## config.mk

```make
export PLATFORM = asap7
export DESIGN_NAME = rr_arbiter8
export DESIGN_NICKNAME = d
export VERILOG_FILES = /design/src/rtl/rr_arbiter8.sv
export SDC_FILE = /design/constraint.sdc
export NUM_CORES = 1
export LEC_CHECK = 0
export BUFFER_PORTS_ARGS = -buffer_cell BUFx2_ASAP7_75t_R
export CORE_MARGIN = 0.5
export CORE_UTILIZATION = 60
export CORNER = TC
export DETAILED_ROUTE_END_ITERATION = 6
export GPL_ROUTABILITY_DRIVEN = 0
export GPL_TIMING_DRIVEN = 0
export MAX_ROUTING_LAYER = M5
export PLACE_DENSITY = 0.9
export REMOVE_ABC_BUFFERS = 1
export SLEW_MARGIN = 20
export SYNTH_ARGS = -nofsm -noshare
export SYNTH_HDL_FRONTEND = slang
export SYNTH_SLANG_ARGS = --single-unit
```

## constraint.sdc

```tcl
# times in ps, capacitances in fF
create_clock -name clk -period 1143 [get_ports clk]
set_clock_uncertainty 10 [all_clocks]
set_input_delay 228.6 -clock clk [delete_from_list [all_inputs] [get_ports clk]]
set_output_delay 228.6 -clock clk [all_outputs]
set_load 0.5 [all_outputs]
```

## src/rtl/rr_arbiter8.sv

```systemverilog
// rr_arbiter8: eight-way round-robin arbiter with a registered one-hot grant.
// Grants are held until done or a TIMEOUT-cycle forced release.
module rr_arbiter8 #(
  parameter int TIMEOUT = 16
) (
  input  logic       clk,
  input  logic       rst,
  input  logic       En,
  input  logic [7:0] req,
  input  logic       done,
  output logic [7:0] gnt,
  output logic [2:0] gnt_id,
  output logic       gnt_valid,
  output logic       timeout
);

  localparam int CW = (TIMEOUT > 1) ? $clog2(TIMEOUT) : 1;
  localparam logic [CW-1:0] LAST = CW'(TIMEOUT - 1);

  typedef enum logic {IDLE, BUSY} state_t;

  state_t      state, state_n;
  logic [2:0]  ptr, ptr_n;
  logic [CW-1:0] cnt, cnt_n;
  logic [7:0]  gnt_n;
  logic [2:0]  id_n;
  logic        valid_n;
  logic        to_n;

  logic [15:0] dbl;
  logic [7:0]  rot;
  logic [2:0]  off;
  logic [2:0]  sel;

  // rotate so ptr lands at bit 0; lowest set bit is the winner
  always_comb begin
    dbl = {req, req} >> ptr;
    rot = dbl[7:0];
    off = 3'd0;
    for (int i = 7; i >= 0; i--) begin
      if (rot[i]) off = 3'(i);
    end
    sel = ptr + off;
  end

  always_comb begin
    state_n = state;
    ptr_n   = ptr;
    cnt_n   = cnt;
    gnt_n   = gnt;
    id_n    = gnt_id;
    valid_n = gnt_valid;
    to_n    = 1'b0;
    unique case (state)
      IDLE: begin
        if (En && |req) begin
          gnt_n   = 8'b1 << sel;
          id_n    = sel;
          valid_n = 1'b1;
          cnt_n   = '0;
          state_n = BUSY;
        end
      end
      BUSY: begin
        if (done || cnt == LAST) begin
          gnt_n   = 8'h00;
          valid_n = 1'b0;
          state_n = IDLE;
          ptr_n   = gnt_id + 3'd1;
          to_n    = ~done;
        end else begin
          cnt_n = cnt + 1'b1;
        end
      end
      default: state_n = IDLE;
    endcase
  end

  always_ff @(posedge clk or posedge rst) begin
    if (rst) begin
      state     <= IDLE;
      ptr       <= 3'd0;
      cnt       <= '0;
      gnt       <= 8'h00;
      gnt_id    <= 3'd0;
      gnt_valid <= 1'b0;
      timeout   <= 1'b0;
    end else begin
      state     <= state_n;
      ptr       <= ptr_n;
      cnt       <= cnt_n;
      gnt       <= gnt_n;
      gnt_id    <= id_n;
      gnt_valid <= valid_n;
      timeout   <= to_n;
    end
  end

endmodule

```

==> results of run 1 <==
[logic make-up after synthesis]
family | after synthesis | share of synthesized area
other | 1 | 0.001845
and+or+nand+nor | 60 | 0.2478
DFF | 21 | 0.3358
buffers and inverters | 40 | 0.09164
AOI/OAI and AO/OA | 54 | 0.2577
adders and majority gates | 1 | 0.008610
xor gates and xnor gates | 8 | 0.05658
[area by class of cell]
class	count	area [µm²]
Clock buffer	3	0.2187
Clock inverter	1	0.08748
Fill cell	217	11.11
Inverter	31	1.356
Multi-Input combinational cell	123	13.53
Sequential cell	21	7.961
Tap cell	46	1.341
Tie cell	21	0.9185
Timing Repair Buffer	26	2.041
[worst register-to-register path: cells and delay by family, from the launching register on]
family / cells / stage delay [ps]
and+or+nand+nor: 2 / 68
DFF: 1 / 128
adders and majority gates: 1 / 101
AOI/OAI and AO/OA: 5 / 136
buffers and inverters: 2 / 112
[how the worst max path moves through the flow]
stage	startpoint	end	slack, ps	cells after the start
CTS	req[0]	gnt[6]$_DFFE_PP0P_	550	11
finish	req[0]	gnt[6]$_DFFE_PP0P_	558	11
detailed placement	req[0]	gnt[6]$_DFFE_PP0P_	495	13
global placement	req[0]	gnt[4]$_DFFE_PP0P_	496	13
floorplan	req[0]	gnt[4]$_DFFE_PP0P_	536	12
global route	req[0]	gnt[6]$_DFFE_PP0P_	548	11
[state kept, by name, summed over array words and instances, names as in the netlist]
| name | count |
|---|---|
| state | 1 |
| gnt_id | 3 |
| gnt | 8 |
| cnt | 4 |
| gnt_valid | 1 |
| timeout | 1 |
| ptr | 3 |
[power groups by stage]
stage / Sequential [µW] / Clock (µW) / Combinational, µW
3_3_place_gp: 42.3 / 0 / 111
6_report: 37.5 / 10.6 / 119
5_1_grt: 38.1 / 11.2 / 125
2_1_floorplan: 40.5 / 0 / 98.6
3_5_place_dp: 42.3 / 0 / 113
4_1_cts: 41.6 / 10.6 / 113
[cells in the final DEF (no fill, tap or decap), types with 4 or more instances in the layout]
master       count
AND2x2           9
AND3x1           5
AO21x1           8
AO32x1           8
AOI21x1          4
BUFx2           27
DFFASRHQNx1     21
INVx1           31
NAND2x1         12
NOR2x1           8
NOR3x1           6
OA211x2         14
OA21x2          12
OR3x1           12
TIEHIx1         21
XNOR2x1          4
[routing by layer]
| metal | part of all wire | GRT usage | vias to the layer above |
|---|---|---|---|
| M2 | 0.35 | 0.2369 | 946 |
| M5 | 0.029 | 0.03049 | 0 |
| M3 | 0.53 | 0.2019 | 92 |
| M6 | 0 | - | 0 |
| M1 | - | - | 693 |
| M4 | 0.083 | 0.01313 | 15 |
| M7 | 0 | - | - |
[through the flow]
step	total power, µW	cell area [µm²]	worst slack, ps
4_1_cts	165.0	27.16	549.9
6_report	167.2	27.45	558.0
3_5_place_dp	155.1	26.86	494.9
3_3_place_gp	153.3	26.86	496.1
5_1_grt	174.2	27.45	547.6
2_1_floorplan	139.1	23.77	536.3
==> results.md, run 1 <==
Floorplan:
- The die covers 53.07 µm².
- The die is 7.285 µm wide.
- The number of ports placed on the die boundary is 25.
- The floorplan step set the die height to between 7 and 8 µm.
- The number of rows created at floorplan is 23.
- The core region is slightly below 40 µm².
- For this configuration, the core starts out at a cell density of 0.6147.

Global routing:
- The first global-routing pass estimated 652 µm of wire.
- The total overflow left after global routing is 0.
- Entering global routing, the biggest net connects 33 pins.
- The all-layer global routing usage is 0.1285.
- The via count of the first global-routing pass is 1,561.

Final layout:
- The finished layout holds 272 standard cells, fillers aside.
- The number of nets in the finished design is 240.
- The count of antenna diodes in the layout is 0.
- Once layout is complete, the utilization of the core stands at 0.7119.
- The area growth from synthesis to layout is 15.81%.
- Of the cells placed in the final design, the portion with a size suffix greater than 1 is 0.3274.

Power:
- Internal power comes to about 91 µW.
- Across the VDD grid, the largest voltage drop is ~1.9 mV.
- The fraction of power spent switching nets is 0.4553.
- The combinational fraction of design power is 0.713.
- The power per cell area is 6091 nW/µm².
- The switching power total is 76.14 µW.
- Of the total power, the clock network draws 0.063.
- The total leakage power is 0.01749 µW.
- The share of total power in sequential cells is 0.224.

Place:
- In this run, placement finished with an instance count of 266.
- Port buffering added 24 buffers.
- Summed over all nets, the half-perimeter wirelength after detailed placement is 304.6 µm.

Route:
- The M4 wire length is between 30 and 40 µm.
- The residual DRC count is 0.
- Dividing the detail-routed wire length by the instance count gives about 1.4 µm.
- The routed via count is about 1,700.
- The routed length on M2 is 134 µm.
- The post-route antenna net violation count is 0.
- The detailed router finished its first iteration with 39 violations.
- The first detailed-routing pass took 3 iterations.
- The final wirelength is 384 µm.
- The wire length on M3 is 204 µm.
- The ratio of routed vias to standard cells is 6.419.

CTS:
- The post-CTS resize count is 0.
- After clock tree synthesis, the clock-pin slew on the worst setup and hold paths is 38 ps.
- For this design, the CTS-stage hold fixing added 0 buffers.
- The worst-skew pair later-pin latency is between 40 and 50 ps.
- The master cell of the clock root buffer is BUFx2.
- The CTS buffer count is 3.
- TritonCTS built the clock tree.
- Buffers added to address setup during post-CTS repair amount to 0.
- The deepest level of the CTS H-tree is 1.
- The deepest clock path buffer count is 2.
- For this design, the sink count on the clock tree is 21.

Logic synthesis:
- In the synthesized netlist, the cells that appear most often are 31 x INVx1, 21 x DFFASRHQNx1, 14 x OA211x2.
- For this run, the leading register cell type out of synthesis is DFFASRHQNx1.
- The mean area per synthesized cell is 0.1281 µm².
- The summed instance area of the synthesized netlist is ~24 µm².
- The synthesized design spends more area on one cell type than any other, namely DFFASRHQNx1.
- Of the post-synthesis cell area, the dominant cell type holds 0.3358.
- The proportion of register bits with asynchronous set or reset after synthesis is 1.000.
- The total number of yosys warnings is 1.
- The most common cell in the synthesized netlist is INVx1.
- Synthesis produced ~190 cells.
- Of the synthesized area, sequential elements account for 0.3358.
- The number of register bits inferred by synthesis is 21.
- The distinct cell type count after synthesis is 31.
- Ranked by total cell area, the synthesized netlist is headed by DFFASRHQNx1 34%, OA211x2 6.9%, INVx1 5.7%, OA21x2 5.2%, NAND2x1 4.4%.

Critical path:
- In this run the critical register-to-register path is launched from ptr[0]$_DFFE_PP0P_.
- The category of the worst setup path capture point is a register.
- The critical path start-end classification is input port to register.
- The worst register-to-register path ends at gnt[6]$_DFFE_PP0P_.
- Across all register-to-register paths, the minimum setup slack is ~580 ps.
- For the worst setup path, the data arrival time is roughly 600 ps.
- The number of cell instances on the worst register-to-register path is 10.
- Traced cell by cell, the critical path runs through BUFx2 -> NAND2x1 -> OA211x2 -> OR3x1 -> AND2x2 -> AO221x1 -> AO221x2 -> NOR2x1 -> FAx1 -> INVx1 -> AO32x1.
- The required time at the endpoint of the critical path is ~1200 ps.
- The worst setup path is launched from an input port.
- Among cell families on the critical path, the largest total delay comes from compound AO/OA/AOI/OAI gates.
- The buffer and inverter count on the worst path is 2.
- The largest fanout on the critical path is 4.
- The largest single stage delay on the critical path is 99 ps.
- The slowest stage of the critical path is the FAx1 cell.

STA:
- The count of endpoints failing hold in the final timing report was 0.
- The final setup TNS is 0 ps.
- The pin slew with the least headroom to its limit is 172.5 ps.
- The tightest hold margin is around 56 ps.
- The final-report max-slew violation count is 0.
- The headroom to the max-slew limit is 0.4609.
- Static timing analysis puts the maximum clock frequency at 1709 MHz.
- The setup violation total in the final timing report is 0.
- After layout, the minimum clock period comes to 585.0 ps.
- In the finished design, the share of the clock period the worst path needs comes to 0.5118.
- Setup repair after global routing left no endpoint under its margin.

Hold path:
- The beginning of the worst hold path is cnt[0]$_DFFE_PP0P_.
- The endpoint with the worst hold slack is cnt[0]$_DFFE_PP0P_.
- The number of cells on the worst hold path is 1.
- The kind of path behind the tightest hold check is register to register.

Flow run:
- The max capacitance violation total is 0.

Run status:
- The run finished with clean final reports.
Power figures use the tool's default switching activity.
==> run 2, diff against run 1 <==
--- a/config.mk
+++ b/config.mk
@@ -7,13 +7,13 @@
 export LEC_CHECK = 0
 export BUFFER_PORTS_ARGS = -buffer_cell BUFx2_ASAP7_75t_R
 export CORE_MARGIN = 0.5
-export CORE_UTILIZATION = 60
+export CORE_UTILIZATION = 52
 export CORNER = TC
 export DETAILED_ROUTE_END_ITERATION = 6
 export GPL_ROUTABILITY_DRIVEN = 0
 export GPL_TIMING_DRIVEN = 0
 export MAX_ROUTING_LAYER = M5
-export PLACE_DENSITY = 0.9
+export PLACE_DENSITY = 0.83
 export REMOVE_ABC_BUFFERS = 1
 export SLEW_MARGIN = 20
 export SYNTH_ARGS = -nofsm -noshare
==> constraint.sdc (replaced) <==
# times in ps, capacitances in fF
create_clock -name clk -period 535 [get_ports clk]
set_clock_uncertainty 10 [all_clocks]
set_input_delay 107 -clock clk [delete_from_list [all_inputs] [get_ports clk]]
set_output_delay 107 -clock clk [all_outputs]
set_load 0.5 [all_outputs]
==> results.md, run 2 (same netlist as run 1, synthesis figures left out) <==
Run status:
- The run finished with clean final reports.

Final layout:
- Leaving out fill and tap cells, the most frequent cell in the layout is INVx1.
- gnt holds more flip-flops than any other register.
- The flip-flop count of the largest register, all copies and words added is 8 (unchanged).
- The area growth from synthesis to layout is 18.14%.
- The layout filler cell count is 259 (+19%).
- The fraction of final layout cells with drive strength greater than 1 came to 0.3463 (+0.01889).
- The top cell types in the final layout, fill and taps aside, are 30 x INVx1, 28 x BUFx2, 21 x DFFASRHQNx1, 21 x TIEHIx1, 14 x OA211x2.
- In the final layout, the registers with the most flip-flops are gnt: 8 flops, cnt: 4 flops.
- The post-route cell area was 28.01 µm² (+2.0%).
- The number of nets in the finished design is 245 (+2.1%).
- The number of standard cells in the layout, taps in and fillers out came to 279 (+2.6%).
- The count of antenna diodes in the layout is 0 (unchanged).

STA:
- Dividing the final minimum period by the clock period gives 0.9266.
- The final-report max-slew violation count is 0 (unchanged).
- The top achievable clock speed is 2017 MHz.
- The smallest clock period supported by the final layout is computed as 495.7 ps.
- The headroom to the max-slew limit is 0.4538 (-0.007149).
- The count of endpoints failing hold in the final timing report was 0 (unchanged).
- The pin slew with the least headroom to its limit is 174.8 ps (+2.288 ps).
- The final setup TNS is 0 ps (unchanged).
- The setup violation total in the final timing report was 0 (unchanged).
- Setup repair after global routing left no endpoint under its margin.

Global routing:
- The total global routing overflow is 0 (unchanged).
- The via count of the first global-routing pass is 1,617 (+3.6%).
- The all-layer global routing usage is 0.1207 (-0.007828).
- The largest net degree at the start of global routing is 22 (-33%).
- The global-route wire length before repair came to 689 µm (+5.7%).

Route:
- The final wirelength came to 409 µm (+6.5%).
- The ratio of routed vias to standard cells is 6.333 (-1.3%).
- The post-route antenna net violation count is 0 (unchanged).
- The wire length per cell after detailed routing came to 1.466 µm (+3.8%).
- The first-pass detailed-route iteration total is 2 (-1).
- The routed via count is 1,767 (+1.2%).
- The number of design-rule violations left by the first detailed-router iteration is 32 (-18%).
- The residual DRC count is 0 (unchanged).

Floorplan:
- The number of ports placed on the die boundary came to 25 (unchanged).
- The starting density of the core was 0.5464 (-0.06837).
- The die extent in y was 7.752 µm (+6.4%).
- The core box area is 43.39 µm² (+13%).
- The die width was 7.752 µm (+6.4%).
- The number of rows created at floorplan is 24 (+4.3%).
- The area enclosed by the die boundary is 60.09 µm² (+13%).

Power:
- The proportion of power drawn by the clock network was 0.059 (-0.004).
- The worst supply voltage drop on vdd is 2.894 mV (+52%).
- The total leakage power is 0.01815 µW (+3.8%).
- The switching power total is 164.2 µW (+120%).
- The combinational fraction of design power is 0.750 (+0.037).
- The power per cell area is 13,090 nW/µm² (+110%).
- The share of total power in sequential cells came to 0.191 (-0.033).
- The internal power contribution is 202.4 µW (+120%).
- The fraction of power spent switching nets came to 0.4480 (-0.007349).
- The total power is 366.6 µW (+120%).

Critical path:
- The type of element launching the critical path is a register.
- The required time at the endpoint of the critical path is 556 ps (-610 ps).
- The largest fanout on the critical path was 13 (+9).
- The category of the worst setup path capture point is a register.
- By startpoint and endpoint, the worst setup path is classified as register to register.
- The data arrival time at the worst-slack endpoint came to 517 ps (-92 ps).

Place:
- The placed cell area is 26.91 µm² (+0.22%).
- The number of cells in the design after placement is 268 (+0.75%).
- The port buffer count was 24 (unchanged).
- The HPWL after detailed placement is 306.9 µm (+0.76%).

Hold path:
- The worst hold path belongs to the class register to register.

Flow run:
- The max capacitance violation total is 0 (unchanged).

CTS:
- The deepest clock path buffer count is 2 (unchanged).
- The CTS buffer count was 3 (unchanged).
- The TritonCTS clock tree is done.
- The number of sinks handled by clock tree synthesis came to 21 (unchanged).
- The worst-skew pair later-pin latency was 48 ps (-2 ps).
- The clock-pin slew on the worst setup and hold paths came to 35 ps (-3 ps).
- The deepest level of the CTS H-tree is 1 (unchanged).
- The master cell of the clock root buffer is BUFx2.
-- run 2: cell count changes in the layout (fill, tap and decap cells not counted) --
cell	delta
BUFx2	+1
BUFx3	+4
BUFx6f	+1
INVx1	-1
INVx2	+1
INVx4	-1
-- run 2: critical path: stages (launching register included) --
cell and delay (ps):
DFFASRHQNx1 66, BUFx6f 29, BUFx3 23, NAND2x2 9
OA211x2 38, OR3x1 33, AND2x2 22, AO221x1 29
AO221x2 43, NOR2x1 20, FAx1 24, XOR2x2 41
XNOR2x2 37, NOR2x1 21, AO32x1 29
-- run 2: layout make-up --
cell class,count,area (µm²),area share
Tap cell,48,1.400,0.04997
Sequential cell,21,7.961,0.2842
Inverter,31,1.371,0.04893
Multi-Input combinational cell,123,13.53,0.4831
Timing Repair Buffer,31,2.537,0.09058
Tie cell,21,0.9185,0.03280
Clock buffer,4,0.2916,0.01041
-- run 2: power by group through the flow --
stage          Clock (µW)  Combinational (µW)  Sequential (µW)
6_report             21.6                 275             70.1
4_1_cts              21.9                 274             70.1
5_1_grt              23.2                 288             71.0
3_3_place_gp            0                 238             90.2
2_1_floorplan           0                 211             86.5
3_5_place_dp            0                 241             90.5
-- run 2: repair_timing --
item,CTS,global route
setup buffers,7,0
setup endpoints to repair,10,0
hold buffers,0,0
resized for setup,1,0
-- run 2: worst paths after layout --
| kind | cells after the start | slack, ps | endpoint | from |
|---|---|---|---|---|
| min in group asynchronous | 2 | 87 | gnt[2]$_DFFE_PP0P_ | rst |
| max | 14 | 39 | gnt[4]$_DFFE_PP0P_ | ptr[1]$_DFFE_PP0P_ |
| max reg2reg | 14 | 39 | gnt[4]$_DFFE_PP0P_ | ptr[1]$_DFFE_PP0P_ |
| min reg2reg | 1 | 55 | cnt[0]$_DFFE_PP0P_ | cnt[0]$_DFFE_PP0P_ |
| max in group asynchronous | 2 | 397 | gnt[1]$_DFFE_PP0P_ | rst |
| min | 1 | 55 | cnt[0]$_DFFE_PP0P_ | cnt[0]$_DFFE_PP0P_ |
-- run 2: stage by stage --
stage,util,hold WS (ps),setup WS (ps)
finish,0.6455,55.14,39.29
detailed placement,0.6203,58.40,-52.71
global route,0.6455,56.59,25.48
CTS,0.6455,56.30,43.73
global placement,0.6203,55.78,-49.12
floorplan,-,52.77,-14.29
-- run 2: layer usage --
layer / vias up / track usage / wire (µm)
M1: 704 / - / -
M2: 956 / 0.2118 / 147
M3: 91 / 0.1901 / 212
M4: 16 / 0.02335 / 35
M5: 0 / 0.02821 / 13
M6: 0 / - / 0
M7: - / - / 0
==> run 3, diff against run 2 <==
--- a/config.mk
+++ b/config.mk
@@ -6,14 +6,15 @@
 export NUM_CORES = 1
 export LEC_CHECK = 0
 export BUFFER_PORTS_ARGS = -buffer_cell BUFx2_ASAP7_75t_R
+export CAP_MARGIN = 30
 export CORE_MARGIN = 0.5
-export CORE_UTILIZATION = 52
+export CORE_UTILIZATION = 45
 export CORNER = TC
 export DETAILED_ROUTE_END_ITERATION = 6
 export GPL_ROUTABILITY_DRIVEN = 0
 export GPL_TIMING_DRIVEN = 0
 export MAX_ROUTING_LAYER = M5
-export PLACE_DENSITY = 0.83
+export PLACE_DENSITY = 0.75
 export REMOVE_ABC_BUFFERS = 1
 export SLEW_MARGIN = 20
 export SYNTH_ARGS = -nofsm -noshare
==> results.md, run 3 (same netlist as run 1, synthesis figures left out) <==
Final layout:
- The top cell types in the final layout, fill and taps aside, are 30 x INVx1, 28 x BUFx2, 21 x DFFASRHQNx1, 21 x TIEHIx1, 14 x OA211x2.
- The flip-flop count of the largest register, all copies and words added came to 8 (unchanged).
- The post-layout utilization of the core was 0.5532 (-0.09229).
- The post-route cell area was 27.89 µm² (-0.42%).
- The synthesis-to-finish area growth is 17.65%.
- The fraction of final layout cells with drive strength greater than 1 is 0.3406 (-0.005709).
- The most frequent standard cell in the layout excluding fill and tap cells is INVx1.
- The largest registers in the layout are gnt: 8 flops, cnt: 4 flops.
- The count of antenna diodes in the layout is 0 (unchanged).
- More flip-flops sit in one register than any other, and that register is gnt.
- The number of standard cells in the layout, taps in and fillers out came to 281 (+0.72%).
- The number of nets in the finished design is 243 (-0.82%).

STA:
- The headroom to the max-slew limit was 0.4591 (+0.005309).
- The final-report max-slew violation count is 0 (unchanged).
- Setup repair after global routing left no endpoint under its margin.
- The pin slew with the least headroom to its limit came to 173.1 ps (-1.699 ps).
- The fraction of the cycle the final worst path needs was 0.9097 (-0.01683).
- The final period demand of the worst path is 486.7 ps (-9.007 ps).
- The final setup TNS is 0 ps (unchanged).
- The count of endpoints failing hold in the final timing report is 0 (unchanged).
- The top achievable clock speed is 2055 MHz (+1.9%).
- The tightest hold margin is 54.51 ps (-0.6289 ps).
- The setup violation total in the final timing report is 0 (unchanged).

Power:
- The worst supply voltage drop on vdd was 2.716 mV (-6.1%).
- The power per cell area is 12,950 nW/µm² (-1.0%).
- The total leakage power is 0.01782 µW (-1.8%).

Global routing:
- The via count of the first global-routing pass was 1,646 (+1.8%).
- The total global routing overflow is 0 (unchanged).
- The global-route wire length before repair came to 703 µm (+2.0%).
- The largest net degree at the start of global routing was 22 (unchanged).
- The all-layer global routing usage came to 0.1020 (-0.01861).

Route:
- The ratio of routed vias to standard cells is 6.285 (-0.77%).
- The routed length on M2 is 155 µm (+5.4%).
- The wire length on M3 is 210 µm (-0.94%).
- The wire length per cell after detailed routing is 1.438 µm (-1.9%).
- The final wirelength came to 404 µm (-1.2%).
- The M4 wire length came to 29 µm (-17%).
- The post-route antenna net violation count came to 0 (unchanged).
- The number of design-rule violations left by the first detailed-router iteration is 38 (+19%).
- The routed via count is 1,766 (-0.057%).
- The residual DRC count is 0 (unchanged).
- The first-pass detailed-route iteration total came to 2 (unchanged).

Floorplan:
- The die extent in y was 8.258 µm (+6.5%).
- The number of ports placed on the die boundary was 25 (unchanged).
- The die width is 8.258 µm (+6.5%).
- The area enclosed by the die boundary came to 68.19 µm² (+13%).
- The core box area came to 50.42 µm² (+16%).
- The number of rows created at floorplan came to 26 (+8.3%).
- The starting density of the core is 0.4702 (-0.07616).

CTS:
- The deepest clock path buffer count was 2 (unchanged).
- The number of sinks handled by clock tree synthesis is 21 (unchanged).
- The deepest level of the CTS H-tree came to 1 (unchanged).
- The worst-skew pair later-pin latency is 46 ps (-2 ps).
- The CTS buffer count is 3 (unchanged).
- TritonCTS built the clock tree.
- The clock-pin slew on the worst setup and hold paths was 34 ps (about the same).
- The root buffer cell chosen for the clock tree is BUFx2.

Hold path:
- The number of cells on the worst hold path is 1 (unchanged).
- The startpoint identified for the worst hold timing path is cnt[0]$_DFFE_PP0P_.
- The worst hold path terminates at cnt[0]$_DFFE_PP0P_.
- The kind of path behind the tightest hold check is register to register.

Critical path:
- The critical path start-end classification is register to register.
- The kind of cell adding the most delay to the critical path is compound AO/OA/AOI/OAI gates.
- The worst-case register-to-register setup slack is 48 ps (+9 ps).
- The startpoint of the worst register-to-register path is ptr[1]$_DFFE_PP0P_.
- The largest fanout on the critical path is 16 (+3).
- The required time at the endpoint of the critical path is 554 ps (-2 ps).
- STA classifies the critical path startpoint as a register.
- STA classifies the critical path endpoint as a register.
- The endpoint identified for the worst register-to-register timing path is gnt[4]$_DFFE_PP0P_.
- The data arrival time at the worst-slack endpoint came to 506 ps (-11 ps).
- The number of cell instances on the worst register-to-register path is 13 (-1).
- The most frequent cell on the critical path is NOR2x1.
- The stage delay of the slowest cell on the critical path came to 71 ps (+5 ps).
- On the critical path, the stage with the largest delay is an instance of DFFASRHQNx1.
- Traced cell by cell, the critical path runs through BUFx6f -> NAND2x1 -> OA211x2 -> NOR3x1 -> AO21x1 -> AO221x1 -> AO221x2 -> NOR2x1 -> FAx1 -> XOR2x2 -> XNOR2x2 -> NOR2x1 -> AO32x1.
- The buffer and inverter count on the worst path is 1 (-1).

Run status:
- The flow ran to the end, and the final reports show no timing, DRC or antenna violations.

Place:
- The number of cells in the design after placement came to 272 (+1.5%).
- The placed cell area was 27.03 µm² (+0.43%).
- The port buffer count is 24 (unchanged).
- The HPWL after detailed placement is 309.8 µm (+0.94%).

Flow run:
- The max capacitance violation total was 0 (unchanged).
run 3: changes by cell type in the layout (fill, tap and decap cells not counted):
cell	change
BUFx3	-1
BUFx6f	-1
run 3: area by class of cell:
class                   count  area [µm²]
multi-input cells         123       13.53
flip-flops and latches     21       7.961
well taps                  52       1.516
fillers                   295       22.53
clock buffers               4      0.2916
inverters                  31       1.371
repair buffers             29       2.304
tie cells                  21      0.9185
run 3: worst max path at each step:
stage,startpoint,to,cells past startpoint
final,ptr[1]$_DFFE_PP0P_,gnt[4]$_DFFE_PP0P_,13
after global routing,ptr[2]$_DFFE_PP0P_,gnt[4]$_DFFE_PP0P_,12
after CTS,ptr[2]$_DFFE_PP0P_,gnt[4]$_DFFE_PP0P_,12
after detailed placement,ptr[1]$_DFFE_PP0P_,gnt[4]$_DFFE_PP0P_,12
after global placement,ptr[1]$_DFFE_PP0P_,gnt[4]$_DFFE_PP0P_,12
after floorplan,ptr[1]$_DFFE_PP0P_,gnt[4]$_DFFE_PP0P_,12
run 3: report_power, final:
part / leakage, µW / switching (µW) / total [µW] / internal [µW]
clock network: 0.000273 / 13.5 / 21.1 / 7.65
registers: 0.00337 / 10.9 / 70.6 / 59.7
logic: 0.0142 / 138 / 270 / 131
run 3: per-layer routing:
metal / share of wire / GRT usage / vias to the layer above
M1: - / - / 696
M2: 0.38 / 0.1851 / 978
M3: 0.52 / 0.1603 / 80
M4: 0.072 / 0.02032 / 12
M5: 0.020 / 0.01548 / 0
M6: 0 / - / 0
M7: 0 / - / -
run 3: per-stage QoR:
step | worst slack (ps) | total power [µW]
finish | 48.30 | 361.3
global route | 33.31 | 376.6
CTS | 50.17 | 361.8
detailed placement | -50.93 | 331.3
global placement | -49.13 | 329.0
floorplan | -14.29 | 297.1
run 3: timing repair:
item / CTS / global route
resized for setup: 1 / 0
setup buffers: 5 / 0
hold buffers: 0 / 0
endpoints found under the setup margin: 10 / 0
run 3: worst reg2reg max path, delay by kind of cell (launching register included):
family	cells	stage delay (ps)
flip-flops	1	71
adder cells (fa/ha/maj)	1	25
buffers and inverters	1	32
AO/OA/AOI/OAI	5	164
AND/OR/NAND/NOR	4	91
XOR/XNOR	2	77
